## config.mk

```make
export PLATFORM = ihp-sg13g2
export DESIGN_NAME = imem_loader_flat
export DESIGN_NICKNAME = d
export VERILOG_FILES = /design/src/rtl/imem_loader_if.sv /design/src/rtl/imem_loader.sv /design/src/flat_wrapper.sv
export SDC_FILE = /design/constraint.sdc
export NUM_CORES = 1
export LEC_CHECK = 0
export BUFFER_PORTS_ARGS = -buffer_cell sg13g2_buf_2
export CAP_MARGIN = 40
export CORE_MARGIN = 24
export CORE_UTILIZATION = 55
export CTS_CLUSTER_DIAMETER = 80
export DETAILED_ROUTE_END_ITERATION = 8
export PLACE_DENSITY = 0.93
export SLEW_MARGIN = 25
export SYNTH_ARGS = -nofsm -noshare
export SYNTH_HDL_FRONTEND = slang
export SYNTH_SLANG_ARGS = --single-unit
```

## constraint.sdc

```tcl
create_clock -name clk -period 4.02 [get_ports clk]
set_clock_uncertainty 0.15 [all_clocks]
set_input_delay 0.603 -clock clk [delete_from_list [all_inputs] [get_ports clk]]
set_output_delay 0.603 -clock clk [all_outputs]
set_load 0.01 [all_outputs]
```

## src/rtl/imem_loader_if.sv

```systemverilog
`default_nettype none
// ============================================================================
//  Module      : imem_loader_if
//  Description : Byte-stream input and instruction-RAM write port of the
//                instruction memory loader, grouped as one bundle.
//                master : loader side. It consumes the byte stream and drives
//                         the RAM write port.
//                slave  : environment side. It sources the byte stream and
//                         observes the RAM write port.
//  Signals     : byte_in[7:0], byte_valid, byte_ready,
//                we, waddr[31:0] (byte address), wdata[31:0]
//  Revision    : 1.0 - initial release
// ============================================================================
interface imem_loader_if;
    logic [7:0]  byte_in;
    logic        byte_valid;
    logic        byte_ready;
    logic        we;
    logic [31:0] waddr;
    logic [31:0] wdata;

    modport master (
        input  byte_in,
        input  byte_valid,
        output byte_ready,
        output we,
        output waddr,
        output wdata
    );

    modport slave (
        output byte_in,
        output byte_valid,
        input  byte_ready,
        input  we,
        input  waddr,
        input  wdata
    );
endinterface
`default_nettype wire

```

## src/rtl/imem_loader.sv

```systemverilog
`default_nettype none
// ============================================================================
//  Module      : imem_loader
//  Description : Writer side of the instruction memory. It packs a program
//                byte stream little-endian into 32-bit words and writes each
//                word to word-aligned byte addresses of the instruction RAM.
//                The core is held in reset until a complete image is loaded.
//  Ports       : clk, rst_n      clock, asynchronous active-low reset
//                start, len      begin a load of len words (legal 1..DEPTH)
//                abort           cancel the load in progress
//                bus (master)    byte stream in, RAM write port out
//                cpu_hold        holds the core in reset while high
//                done            load completed successfully
//                error           last start carried an illegal len
//                checksum        sum mod 256 of bytes accepted since start
//  Revision    : 1.0 - initial release
// ============================================================================
module imem_loader #(
    parameter int DEPTH  = 64,
    parameter int ADDR_W = 6
) (
    input  wire logic              clk,
    input  wire logic              rst_n,
    input  wire logic              start,
    input  wire logic [ADDR_W:0]   len,
    input  wire logic              abort,
    imem_loader_if.master          bus,
    output logic                   cpu_hold,
    output logic                   done,
    output logic                   error,
    output logic [7:0]             checksum
);

    localparam logic [ADDR_W:0]   c_DEPTH    = (ADDR_W+1)'(DEPTH);
    localparam logic [ADDR_W:0]   c_LEN_ONE  = (ADDR_W+1)'(1);
    localparam logic [ADDR_W-1:0] c_IDX_ONE  = ADDR_W'(1);

    typedef enum logic [2:0] {
        S_IDLE  = 3'd0,
        S_LOAD  = 3'd1,
        S_WRITE = 3'd2,
        S_DONE  = 3'd3,
        S_ERR   = 3'd4
    } state_t;

    state_t            r_state;
    logic [ADDR_W-1:0] r_word_idx;
    logic [1:0]        r_byte_cnt;
    logic [ADDR_W:0]   r_len;

    logic w_len_ok;
    logic w_xfer;
    logic w_last_word;

    assign w_len_ok    = (len != '0) && (len <= c_DEPTH);
    // byte_ready is itself a registered decode of S_LOAD, so the handshake
    // can only complete while loading.
    assign w_xfer      = bus.byte_valid && bus.byte_ready;
    assign w_last_word = ({1'b0, r_word_idx} == (r_len - c_LEN_ONE));

    always_ff @(posedge clk or negedge rst_n) begin
        if (!rst_n) begin
            r_state        <= S_IDLE;
            r_word_idx     <= '0;
            r_byte_cnt     <= '0;
            r_len          <= '0;
            bus.byte_ready <= 1'b0;
            bus.we         <= 1'b0;
            bus.waddr      <= '0;
            bus.wdata      <= '0;
            cpu_hold       <= 1'b1;
            done           <= 1'b0;
            error          <= 1'b0;
            checksum       <= '0;
        end else begin
            // The write enable is a single-cycle pulse raised only on entry
            // to S_WRITE.
            bus.we <= 1'b0;

            case (r_state)
                S_IDLE, S_DONE, S_ERR: begin
                    if (start) begin
                        done <= 1'b0;
                        if (w_len_ok) begin
                            r_state        <= S_LOAD;
                            r_len          <= len;
                            r_word_idx     <= '0;
                            r_byte_cnt     <= '0;
                            checksum       <= '0;
                            error          <= 1'b0;
                            cpu_hold       <= 1'b1;
                            bus.byte_ready <= 1'b1;
                        end else begin
                            // cpu_hold is left alone: a bad request must not
                            // disturb a core that is already running.
                            r_state        <= S_ERR;
                            error          <= 1'b1;
                            bus.byte_ready <= 1'b0;
                        end
                    end
                end

                S_LOAD: begin
                    if (abort) begin
                        // Abort wins over a simultaneous handshake; the
                        // partial word is simply dropped.
                        r_state        <= S_IDLE;
                        bus.byte_ready <= 1'b0;
                    end else if (w_xfer) begin
                        bus.wdata[8*r_byte_cnt +: 8] <= bus.byte_in;
                        checksum   <= checksum + bus.byte_in;
                        r_byte_cnt <= r_byte_cnt + 2'd1;
                        if (r_byte_cnt == 2'd3) begin
                            r_state        <= S_WRITE;
                            bus.byte_ready <= 1'b0;
                            bus.we         <= 1'b1;
                            bus.waddr      <= {{(30-ADDR_W){1'b0}}, r_word_idx, 2'b00};
                        end
                    end
                end

                S_WRITE: begin
                    if (abort) begin
                        r_state        <= S_IDLE;
                        bus.byte_ready <= 1'b0;
                    end else if (w_last_word) begin
                        r_state  <= S_DONE;
                        done     <= 1'b1;
                        cpu_hold <= 1'b0;
                    end else begin
                        r_state        <= S_LOAD;
                        r_word_idx     <= r_word_idx + c_IDX_ONE;
                        r_byte_cnt     <= '0;
                        bus.byte_ready <= 1'b1;
                    end
                end

                default: begin
                    r_state        <= S_IDLE;
                    bus.byte_ready <= 1'b0;
                end
            endcase
        end
    end

endmodule
`default_nettype wire

```

## src/flat_wrapper.sv

```systemverilog
// flat-port wrapper written by rule: the top's interface ports become plain ports
module imem_loader_flat 
#(
    parameter int DEPTH  = 64,
    parameter int ADDR_W = 6
)
  (clk, rst_n, start, len, abort, cpu_hold, done, error, checksum, bus_byte_in, bus_byte_valid, bus_byte_ready, bus_we, bus_waddr, bus_wdata);
  imem_loader_if bus_i ();
  input  wire logic clk;
  input  wire logic rst_n;
  input  wire logic start;
  input  wire logic [ADDR_W:0] len;
  input  wire logic abort;
  output logic cpu_hold;
  output logic done;
  output logic error;
  output logic [7:0] checksum;
  input wire logic [$bits(bus_i.byte_in)-1:0] bus_byte_in;
  input wire logic [$bits(bus_i.byte_valid)-1:0] bus_byte_valid;
  output wire logic [$bits(bus_i.byte_ready)-1:0] bus_byte_ready;
  output wire logic [$bits(bus_i.we)-1:0] bus_we;
  output wire logic [$bits(bus_i.waddr)-1:0] bus_waddr;
  output wire logic [$bits(bus_i.wdata)-1:0] bus_wdata;
  assign bus_i.byte_in = bus_byte_in;
  assign bus_i.byte_valid = bus_byte_valid;
  assign bus_byte_ready = bus_i.byte_ready;
  assign bus_we = bus_i.we;
  assign bus_waddr = bus_i.waddr;
  assign bus_wdata = bus_i.wdata;
  imem_loader #(.DEPTH(DEPTH), .ADDR_W(ADDR_W)) u_core (.clk(clk), .rst_n(rst_n), .start(start), .len(len), .abort(abort), .bus(bus_i), .cpu_hold(cpu_hold), .done(done), .error(error), .checksum(checksum));
endmodule
```

==> key figures, run 1 <==
Critical path
  – Worst path bufs/invs: 2
  – Worst EP required: 4.09 ns
  – Slowest CP cell: nor4_2
  – Slowest stage delay, CP: 0.22 ns
  – CP Class: input pin to flop
  – Cell family with most CP delay: compound AO/OA/AOI/OAI gates
  – Crit path DAT: 1.93 ns
  – Critical Path Fanout Max: 6
  – Crit end category: flop
  – CP Cell Sequence: buf_2 > nor4_2 > a21oi_1 > nor3_1 > o21ai_1 > a21oi_2 > buf_1 > nand2_1 > a21o_1
  – Startpoint Class: input pin

Floorplanning
  – Initial Util: 56.6%
  – Number of well taps: 0
  – # rows: 28
  – Die Height: 157 microns
  – Die width: 157 microns
  – IO Count: 97
  – Die footprint: 24600 sq um
  – CORE AREA: 11500 sq um

Placement
  – Placed Area: 7170 sq um
  – HPWL Detailed: 10.4 mm
  – Post-Place Cells: 437
  – Number of buffers added on ports: 70
  – Placer Congestion: 0.530

Clock network
  – CTS sink cnt: 69
  – Worst skew pair latency: 0.33 ns
  – CTS tree: built
  – Worst-path clk slew: 0.03 ns
  – Post-CTS setup buffers: 0
  – CTS Buffer Depth: 2
  – CTS resizes: 0
  – TritonCTS buffer count: 17
  – H-tree lvl count: 4
  – Clk Tree Root Cell: buf_4
  – Hold_buf cts: 0

Global routing
  – Initial antenna violation count: 0
  – First-pass GRT wire length: 20.9 mm
  – Total GRT Usage: 7.70%
  – Largest net degree at the start of global routing: 17
  – Vias in the first global route: 2943
  – Global route total overflow: 0

STA
  – Relative slew slack: 81.7%
  – Post-layout min period: 1.86 ns
  – Setup TNS: 0 ns
  – Max-fanout violation count: 1
  – Endpoints failing hold: 0
  – Finish-stage setup viols: 0
  – Actual slew at the worst max-slew pin: 0.458 ns
  – Max-slew violation count: 0
  – Tcrit/Tclk final: 46.3%
  – Fmax: 538 MHz
  – RSZ-0062 raised after global routing: no

Drt
  – First-pass DRT Iterations: 4
  – DRC Markers: 0
  – WL per Instance: 29.0 microns
  – Total Wirelength: 13.5 mm
  – Antenna Nets Post-Route: 0
  – Iter 0 DRT Violations: 295
  – Vias/cell: 6.29
  – DR vias: 2925

Power
  – Pwr dens: 284 nW/um^2
  – Lkg Pwr: 293 nW
  – Post-layout power: 2.16 mW
  – Worst vdd ir: 2.67 mV

Yosys
  – #FFs+latches synth: 69
  – Register area share after synthesis: 52.0%
  – Yosys warnings: 1
  – Post-Synthesis Cells: 358
  – Mapped Area: 6500 sq um
  – Syn_area_per_cell: 18.2 sq um
  – Netlist cell types: 39

Cells and area
  – Layout fillers: 523
  – P&R area growth vs syn: 17.2%
  – Fraction of layout cells with a size suffix above 1: 22.4%
  – Area of the multi-input gates: 2740 sq um
  – Final net count: 476
  – Final non-filler cell total: 465
  – Post-route cell area: 7620 sq um
  – ANT cells: 0
  – Register area: 3380 sq um

Hold path
  – Worst min path class: flop to flop

Run
  – Max-cap violations: 0

Outcome
  – Outcome: finished with violations
  – Failing checks: max-fanout violations
==> cells in the final DEF (no fill, tap or decap), types with 3 or more instances in the layout <==
master	count
buf_2	70
dfrbpq_1	69
mux2_1	45
o21ai_1	35
inv_1	27
tielo	26
a21oi_1	21
nor2_1	20
nand2_1	19
buf_1	18
buf_8	16
nand2b_1	11
a21o_1	10
nand3_1	9
and2_1	7
nand3b_1	6
xnor2_1	6
nor2b_1	6
nand4_1	4
or2_1	4
nor3_2	3
nor4_2	3
or3_1	3
nor3_1	3
xor2_1	3
and3_1	3
==> power by group <==
group	internal (mW)	switching [mW]
registers	1.13	0.0846
logic	0.212	0.242
clock network	0.308	0.190
total	1.65	0.517
==> flip-flops by register name, indices dropped and copies added, names as in the netlist <==
| name | count |
|---|---|
| u_core.cpu_hold | 1 |
| u_core.bus.waddr | 6 |
| u_core.bus.wdata | 32 |
| u_core.bus.byte_ready | 1 |
| u_core.r_state | 3 |
| u_core.bus.we | 1 |
| u_core.done | 1 |
| u_core.checksum | 8 |
| u_core.r_word_idx | 6 |
| u_core.r_len | 7 |
| u_core.error | 1 |
| u_core.r_byte_cnt | 2 |
==> cells in the mapped netlist, drive strengths merged <==
master / count / area [sq um]
or3: 3 / 38.1
a221oi: 1 / 14.5
nor3: 6 / 76.2
nand2: 21 / 160
mux2: 45 / 816
or2: 4 / 36.3
nand3b: 6 / 76.2
or4: 1 / 14.5
and4: 1 / 14.5
a21oi: 23 / 220
nand3: 9 / 81.6
nand2b: 12 / 114
and2: 7 / 63.5
o21ai: 35 / 318
tielo: 1 / 7.26
nor4: 4 / 76.2
nand4: 4 / 43.5
and3: 5 / 63.5
xnor2: 6 / 87.1
buf: 34 / 278
dfrbpq: 69 / 3380
nor2b: 7 / 67.1
a22oi: 2 / 21.7
inv: 17 / 94.3
nor2: 21 / 156
a21o: 11 / 142
xor2: 3 / 43.5
==> through the flow <==
stage               util [%]  hold slack [ns]  worst slack, ns
global placement        62.5            0.130             2.03
CTS                     66.4            0.151             2.18
global route            66.4            0.174             2.01
detailed placement      62.5            0.141             1.98
finish                  66.4            0.147             2.16
floorplan                  -            0.138             2.24
==> worst register-to-register path, stage by stage, from the launching register on <==
cell,delay [ns]
dfrbpq_1,0.26
nor2b_2,0.24
nand2_2,0.13
nor3_2,0.25
nand3_1,0.30
buf_1,0.23
mux2_1,0.17
==> cell families (layout without fill, tap and decap cells) <==
kind of cell	after synthesis	in the layout	share of synthesized area [%]
other cells	1	26	0.112
mux	45	45	12.6
buf+inv	51	133	5.72
flops	69	69	52.0
simple gates	111	111	16.6
compound gates	72	72	11.0
xor+xnor	9	9	2.01
==> layer usage <==
| layer | up-vias | global-route usage (%) | routed length, microns |
|---|---|---|---|
| Metal4 | 6 | 0.0562 | 602 |
| Metal5 | - | 0 | 36 |
| Metal2 | 1352 | 20.3 | 7100 |
| Metal1 | 1451 | - | - |
| Metal3 | 116 | 11.5 | 5750 |
==> final timing paths <==
| path | from | to | slack, ns | depth (start not counted) |
|---|---|---|---|---|
| worst max-delay path | len[4] | u_core.checksum[2] | 2.16 | 9 |
| worst min-delay path | u_core.bus.wdata[31] | u_core.bus.wdata[31] | 0.15 | 2 |
| worst max register to register | u_core.r_state[0] | u_core.bus.waddr[6] | 2.17 | 6 |
| worst min register to register | u_core.bus.wdata[31] | u_core.bus.wdata[31] | 0.15 | 2 |
| max in group asynchronous | rst_n | u_core.r_word_idx[0] | 2.55 | 4 |
| min in group asynchronous | rst_n | u_core.bus.wdata[19] | 0.36 | 1 |
==> cell type report <==
type	instances	area share, %
Sequential cell	69	44.3
Multi-Input combinational cell	237	36.0
Timing Repair Buffer	88	10.0
Clock buffer	17	5.14
Tie cell	26	2.48
Inverter	17	1.24
Clock inverter	11	0.785
Note: power is estimated with default switching activity, not from simulation.
==> run 2: changes to the inputs <==
CORE_UTILIZATION = 49   (was 55)
PLACE_DENSITY = 0.88   (was 0.93)
clock period = 1.7 ns   (was 4.02 ns; I/O delays follow)
==> run 2 against run 1 <==
Net effect: the run still ends with max-fanout violations unresolved; largest power group unchanged; critical path depth rose by 1; via count up 3.0%; critical path type unchanged; design area rose by 4.7%; die area is 8.4% higher; hold slack worse by 0.12 ns; highest routed layer is now Metal4; critical endpoint is now u_core.checksum[5]; count of clock-buffer cells in the layout stayed put; combinational power rose to 2.5 times the previous value; power rose by 140%; routed wire length increased by 5.6%.
==> key figures, run 2 (synthesis results as in run 1) <==
Critical path
  – R2R Path End: u_core.bus.wdata[10] (was u_core.bus.waddr[6])
  – Crit end category: flop (unchanged)
  – Crit path DAT: 1.73 ns (was 1.93 ns)
  – CP Class: input pin to flop (unchanged)
  – R2r startpoint: u_core.r_state[0] (unchanged)
  – Critical Path Fanout Max: 8 (was 6)
  – R2R depth: 6 (unchanged)
  – Worst EP required: 1.78 ns (was 4.09 ns)
  – Startpoint Class: input pin (unchanged)
  – Register-to-register setup slack: 0.08 ns (was 2.17 ns)

Clock network
  – Clk Tree Root Cell: buf_4 (unchanged)
  – CTS sink cnt: 69 (unchanged)
  – TritonCTS buffer count: 17 (unchanged)
  – Worst skew pair latency: 0.34 ns (was 0.33 ns)
  – H-tree lvl count: 4 (unchanged)
  – Worst-path clk slew: 0.04 ns (was 0.03 ns)
  – CTS tree: built (unchanged)
  – CTS Buffer Depth: 2 (unchanged)

Drt
  – DRC Markers: 0 (unchanged)
  – WL per Instance: 28.7 microns (was 29.0 microns)
  – Antenna Nets Post-Route: 0 (unchanged)
  – DR vias: 3014 (was 2925)
  – Iter 0 DRT Violations: 263 (was 295)
  – Total Wirelength: 14.2 mm (was 13.5 mm)
  – First-pass DRT Iterations: 4 (unchanged)
  – Vias/cell: 6.08 (was 6.29)

STA
  – Endpoints failing hold: 0 (unchanged)
  – Tcrit/Tclk final: 97.2%
  – Relative slew slack: 89.2% (was 81.7%)
  – Fmax: 605 MHz
  – Max-fanout violation count: 1 (unchanged)
  – Finish-stage setup viols: 0 (unchanged)
  – Actual slew at the worst max-slew pin: 0.272 ns (was 0.458 ns)
  – Post-layout min period: 1.65 ns
  – Max-slew violation count: 0 (unchanged)

Hold path
  – Hold Path End: u_core.bus.wdata[22] (was u_core.bus.wdata[31])
  – Worst min path class: input pin to flop (was flop to flop)
  – Worst Hold Depth: 2 (unchanged)
  – Hold wc startpoint: bus_byte_in[6] (was u_core.bus.wdata[31])

Global routing
  – Initial antenna violation count: 0 (unchanged)
  – First-pass GRT wire length: 21.8 mm (was 20.9 mm)
  – Largest net degree at the start of global routing: 17 (unchanged)
  – Global route total overflow: 0 (unchanged)
  – Total GRT Usage: 7.39% (was 7.70%)
  – Vias in the first global route: 3056 (was 2943)

Power
  – Comb pwr share: 22.1% (was 21.0%)
  – Pwr dens: 649 nW/um^2 (was 284 nW/um^2)
  – Net Sw Frac: 24.3% (was 23.9%)
  – Post-layout power: 5.18 mW (was 2.16 mW)
  – Power share of the clock group: 22.9% (was 23.0%)
  – Psw: 1.26 mW (was 517 uW)
  – Worst vdd ir: 6.60 mV (was 2.67 mV)
  – Share of power burned in registers: 55.0% (was 56.0%)
  – Cell Int Power: 3.93 mW (was 1.65 mW)
  – Lkg Pwr: 343 nW (was 293 nW)

Cells and area
  – Biggest register: u_core.bus.wdata (unchanged)
  – Post-route cell area: 7980 sq um (was 7620 sq um)
  – Layout fillers: 621 (was 523)
  – Most frequent cells in the layout: buf_2 (73), dfrbpq_1 (69), mux2_1 (45) (was buf_2 (70), dfrbpq_1 (69), mux2_1 (45))
  – Fin util: 63.2% (was 66.4%)
  – Register area: 3380 sq um (unchanged)
  – Max reg flops: 32 (unchanged)
  – P&R area growth vs syn: 22.8% (was 17.2%)
  – Fraction of layout cells with a size suffix above 1: 22.4% (about the same)
  – Area of the multi-input gates: 2760 sq um (was 2740 sq um)
  – Largest regs: u_core.bus.wdata x32, u_core.checksum x8, u_core.r_len x7 (unchanged)
  – ANT cells: 0 (unchanged)
  – Final net count: 507 (was 476)
  – Commonest non-fill, non-tap cell in the layout: buf_2 (unchanged)

Floorplanning
  – Die footprint: 26600 sq um (was 24600 sq um)
  – CORE AREA: 12600 sq um (was 11500 sq um)
  – Number of well taps: 0 (unchanged)
  – Initial Util: 51.5% (was 56.6%)
  – # rows: 29 (was 28)
  – Die Height: 163 microns (was 157 microns)
  – IO Count: 97 (unchanged)
  – Die width: 163 microns (was 157 microns)

Outcome
  – Failing checks: max-fanout violations (unchanged)
  – Outcome: finished with violations (unchanged)

Placement
  – HPWL Detailed: 10.8 mm (was 10.4 mm)
  – Placed Area: 7280 sq um (was 7170 sq um)
  – Number of buffers added on ports: 70 (unchanged)
  – Placer Congestion: 0.543 (was 0.530)

Run
  – Max-cap violations: 0 (unchanged)
-- run 2: changes by cell type in the layout (fill, tap and decap cells not counted), sizes merged --
cell	previous run	this run
dlygate4sd3	0	12
buf	105	124
-- run 2: worst max path at each step --
stage	slack [ns]	endpoint	startpoint	cells after the start
finish	0.05	u_core.checksum[5]	len[1]	10
global route	-0.03	u_core.r_word_idx[4]	u_core.r_len[2]	9
CTS	0.02	u_core.checksum[5]	len[3]	10
detailed placement	0.03	u_core.checksum[5]	len[4]	9
global placement	0.07	u_core.checksum[5]	len[4]	9
floorplan	0.23	u_core.cpu_hold	u_core.r_len[0]	7
-- run 2: layout make-up --
cell class                 count  share of cell area, %
sequential                    69                   42.3
clock inverter                11                  0.750
clock buffer                  17                   4.91
timing repair buffer         119                   13.9
tie                           26                   2.36
inverter                      17                   1.18
multi-input combinational    237                   34.5
-- run 2: power groups by stage --
stage | clock network, mW | logic (mW) | registers, mW
global placement | 0 | 1.04 | 2.85
finish | 1.19 | 1.15 | 2.85
global route | 1.28 | 1.27 | 2.88
floorplan | 0 | 0.671 | 2.87
detailed placement | 0 | 1.09 | 2.87
CTS | 1.20 | 1.11 | 2.85
-- run 2: critical path, cell delays in order --
cell	delay, ns
dlygate4sd3_1	0.38
buf_2	0.09
nor2_1	0.11
a21oi_1	0.16
nor3_2	0.15
o21ai_1	0.11
a21oi_2	0.17
buf_1	0.13
o21ai_1	0.06
a21o_1	0.12
-- run 2: per-layer routing --
layer / wire, microns / part of all wire [%] / vias to the layer above / global-route usage, %
Metal1: - / - / 1512 / -
Metal2: 7300 / 51 / 1373 / 18.8
Metal5: 0 / 0 / - / 0
Metal4: 798 / 5.6 / 0 / 0.171
Metal3: 6140 / 43 / 129 / 11.4
-- run 2: metrics by stage --
stage | setup TNS [ns] | hold WS (ns) | setup slack [ns] | std cells
2_1_floorplan | 0 | 0.138 | 0.228 | 383
3_3_place_gp | 0 | 0.129 | 0.0652 | 451
3_5_place_dp | 0 | 0.142 | 0.0333 | 451
4_1_cts | 0 | 0.00457 | 0.0171 | 488
5_1_grt | -0.105 | 0.00122 | -0.0292 | 496
6_report | 0 | 0.0232 | 0.0470 | 496
-- run 2: repair_timing --
action,CTS,global route
hold buffers,9,3
gates resized for setup,0,3
setup endpoints to repair,0,21
endpoints found under the hold margin,10,6
setup buffers,0,5
==> run 3: changes to the inputs <==
SETUP_SLACK_MARGIN = 0.4   (was default)
==> run 3 against run 2 <==
Net effect: the flow still finishes with violations (max-fanout violations); global-route usage up 0.40 points; utilization rose by 6.2 points; die area unchanged.
==> key figures, run 3 (synthesis results as in run 1) <==
Drt
  – Metal4 routed WL: 1.49 mm (was 798 microns)
  – DRT Metal2 WL: 8.46 mm (was 7.30 mm)
  – DR vias: 3549 (was 3014)
  – Antenna Nets Post-Route: 0 (unchanged)
  – Iter 0 DRT Violations: 315 (was 263)
  – Vias/cell: 6.36 (was 6.08)
  – DRC Markers: 0 (unchanged)
  – Total Wirelength: 16.8 mm (was 14.2 mm)
  – WL per Instance: 30.0 microns (was 28.7 microns)
  – Metal3 routed WL: 6.78 mm (was 6.14 mm)
  – First-pass DRT Iterations: 4 (unchanged)

STA
  – Fmax: 637 MHz (was 605 MHz)
  – Finish-stage setup viols: 0 (unchanged)
  – Max-slew violation count: 0 (unchanged)
  – Actual slew at the worst max-slew pin: 0.319 ns (was 0.272 ns)
  – Endpoints failing hold: 0 (unchanged)
  – Relative slew slack: 87.3% (was 89.2%)
  – Tcrit/Tclk final: 92.3% (was 97.2%)
  – Max-fanout violation count: 1 (unchanged)
  – Setup TNS: 0 ns (unchanged)
  – RSZ-0062 raised after global routing: yes
  – Post-layout min period: 1.57 ns (was 1.65 ns)

Floorplanning
  – Die Height: 163 microns (unchanged)
  – CORE AREA: 12600 sq um (unchanged)
  – Number of well taps: 0 (unchanged)
  – Die footprint: 26600 sq um (unchanged)
  – # rows: 29 (unchanged)
  – IO Count: 97 (unchanged)
  – Die width: 163 microns (unchanged)
  – Initial Util: 51.5% (unchanged)

Cells and area
  – Largest regs: u_core.bus.wdata x32, u_core.checksum x8, u_core.r_len x7 (unchanged)
  – ANT cells: 0 (unchanged)
  – Commonest non-fill, non-tap cell in the layout: buf_2 (unchanged)
  – Final net count: 566 (was 507)
  – Most frequent cells in the layout: buf_2 (83), buf_1 (68), dfrbpq_1 (61) (was buf_2 (73), dfrbpq_1 (69), mux2_1 (45))
  – Max reg flops: 32 (unchanged)
  – Fraction of layout cells with a size suffix above 1: 28.0% (was 22.4%)
  – Biggest register: u_core.bus.wdata (unchanged)
  – Fin util: 69.4% (was 63.2%)
  – P&R area growth vs syn: 34.8% (was 22.8%)

Placement
  – HPWL Detailed: 10.6 mm (was 10.8 mm)
  – Number of buffers added on ports: 70 (unchanged)
  – Placer Congestion: 0.548 (was 0.543)

Clock network
  – H-tree lvl count: 4 (unchanged)
  – Worst skew pair latency: 0.34 ns (about the same)
  – CTS Buffer Depth: 2 (unchanged)
  – TritonCTS buffer count: 17 (unchanged)
  – Clk Tree Root Cell: buf_4 (unchanged)
  – Worst-path clk slew: 0.04 ns (about the same)
  – CTS sink cnt: 69 (unchanged)
  – CTS tree: built (unchanged)

Global routing
  – Global route total overflow: 0 (unchanged)
  – Total GRT Usage: 7.79% (was 7.39%)
  – Initial antenna violation count: 0 (unchanged)
  – Vias in the first global route: 3277 (was 3056)
  – First-pass GRT wire length: 22.9 mm (was 21.8 mm)
  – Largest net degree at the start of global routing: 17 (unchanged)

Critical path
  – Crit path DAT: 1.64 ns (was 1.73 ns)
  – Crit end category: flop (unchanged)
  – Critical Path Fanout Max: 5 (was 8)
  – CP Class: flop to flop (was input pin to flop)
  – R2R Path End: u_core.bus.byte_ready (was u_core.bus.wdata[10])
  – Register-to-register setup slack: 0.13 ns (was 0.08 ns)
  – R2R depth: 8 (was 6)
  – Startpoint Class: flop (was input pin)
  – Worst EP required: 1.77 ns (was 1.78 ns)
  – R2r startpoint: u_core.r_len[3] (was u_core.r_state[0])

Hold path
  – Hold Path End: u_core.bus.wdata[13] (was u_core.bus.wdata[22])
  – Worst Hold Depth: 2 (unchanged)
  – Hold wc startpoint: bus_byte_in[5] (was bus_byte_in[6])
  – Worst min path class: input pin to flop (unchanged)

Run
  – Max-cap violations: 0 (unchanged)

Outcome
  – Outcome: finished with violations (unchanged)
  – Failing checks: max-fanout violations (unchanged)

Power
  – Lkg Pwr: 324 nW (was 343 nW)
  – Pwr dens: 636 nW/um^2 (was 649 nW/um^2)
  – Worst vdd ir: 10.2 mV (was 6.60 mV)
## run 3: area by class of cell
| cell class | instances | area [sq um] |
|---|---|---|
| fill | 506 | 3860 |
| clock inverter | 11 | 59.9 |
| multi-input combinational | 237 | 2820 |
| inverter | 17 | 98.0 |
| timing repair buffer | 178 | 1800 |
| sequential | 69 | 3390 |
| tie | 26 | 189 |
| clock buffer | 20 | 414 |
## run 3: how the worst max path moves through the flow
stage / startpoint / end / slack [ns]
CTS: u_core.r_len[3] / u_core.r_word_idx[4] / 0.21
finish: u_core.r_len[3] / u_core.bus.byte_ready / 0.13
global route: u_core.r_len[3] / u_core.done / 0.05
floorplan: u_core.r_state[0] / u_core.bus.wdata[10] / 0.28
detailed placement: len[5] / u_core.checksum[1] / 0.06
global placement: len[4] / u_core.checksum[0] / 0.10
## run 3: routing by layer
metal | up-vias | global-route usage, % | part of all wire, %
Metal1 | 1637 | - | -
Metal2 | 1626 | 20.3 | 51
Metal3 | 280 | 11.5 | 40
Metal4 | 6 | 0.411 | 8.9
Metal5 | - | 0 | 0.17
## run 3: worst max-delay path: stages (launching register included)
cell      delay, ns
dfrbpq_2       0.20
nor4_2         0.16
buf_2          0.13
and2_1         0.10
nand4_1        0.12
o21ai_1        0.18
nand2_2        0.17
o21ai_1        0.13
a21o_1         0.12
## run 3: where the power goes
part	total (mW)	internal (mW)	switching (mW)
logic	1.47	0.725	0.749
registers	2.86	2.67	0.189
clock network	1.24	0.748	0.493
total	5.58	4.15	1.43
## run 3: repair_timing
item	in CTS	in global routing
setup buffers	47	16
hold buffers	11	8
hold endpoints to repair	16	12
pin swaps	27	23
cloned	0	0
endpoints found under the setup margin	66	67
resized for setup	23	25
## run 3: stage by stage
step | instance area [sq um] | power, mW | setup slack (ns) | cells | hold slack (ns)
2_1_floorplan | 6770 | 3.55 | 0.279 | 383 | 0.136
3_3_place_gp | 7270 | 3.89 | 0.102 | 445 | 0.126
6_report | 8770 | 5.58 | 0.130 | 558 | 0.0406
5_1_grt | 8770 | 5.81 | 0.0541 | 558 | 0.0127
3_5_place_dp | 7270 | 3.95 | 0.0555 | 445 | 0.124
4_1_cts | 8360 | 5.40 | 0.209 | 534 | 0.00316
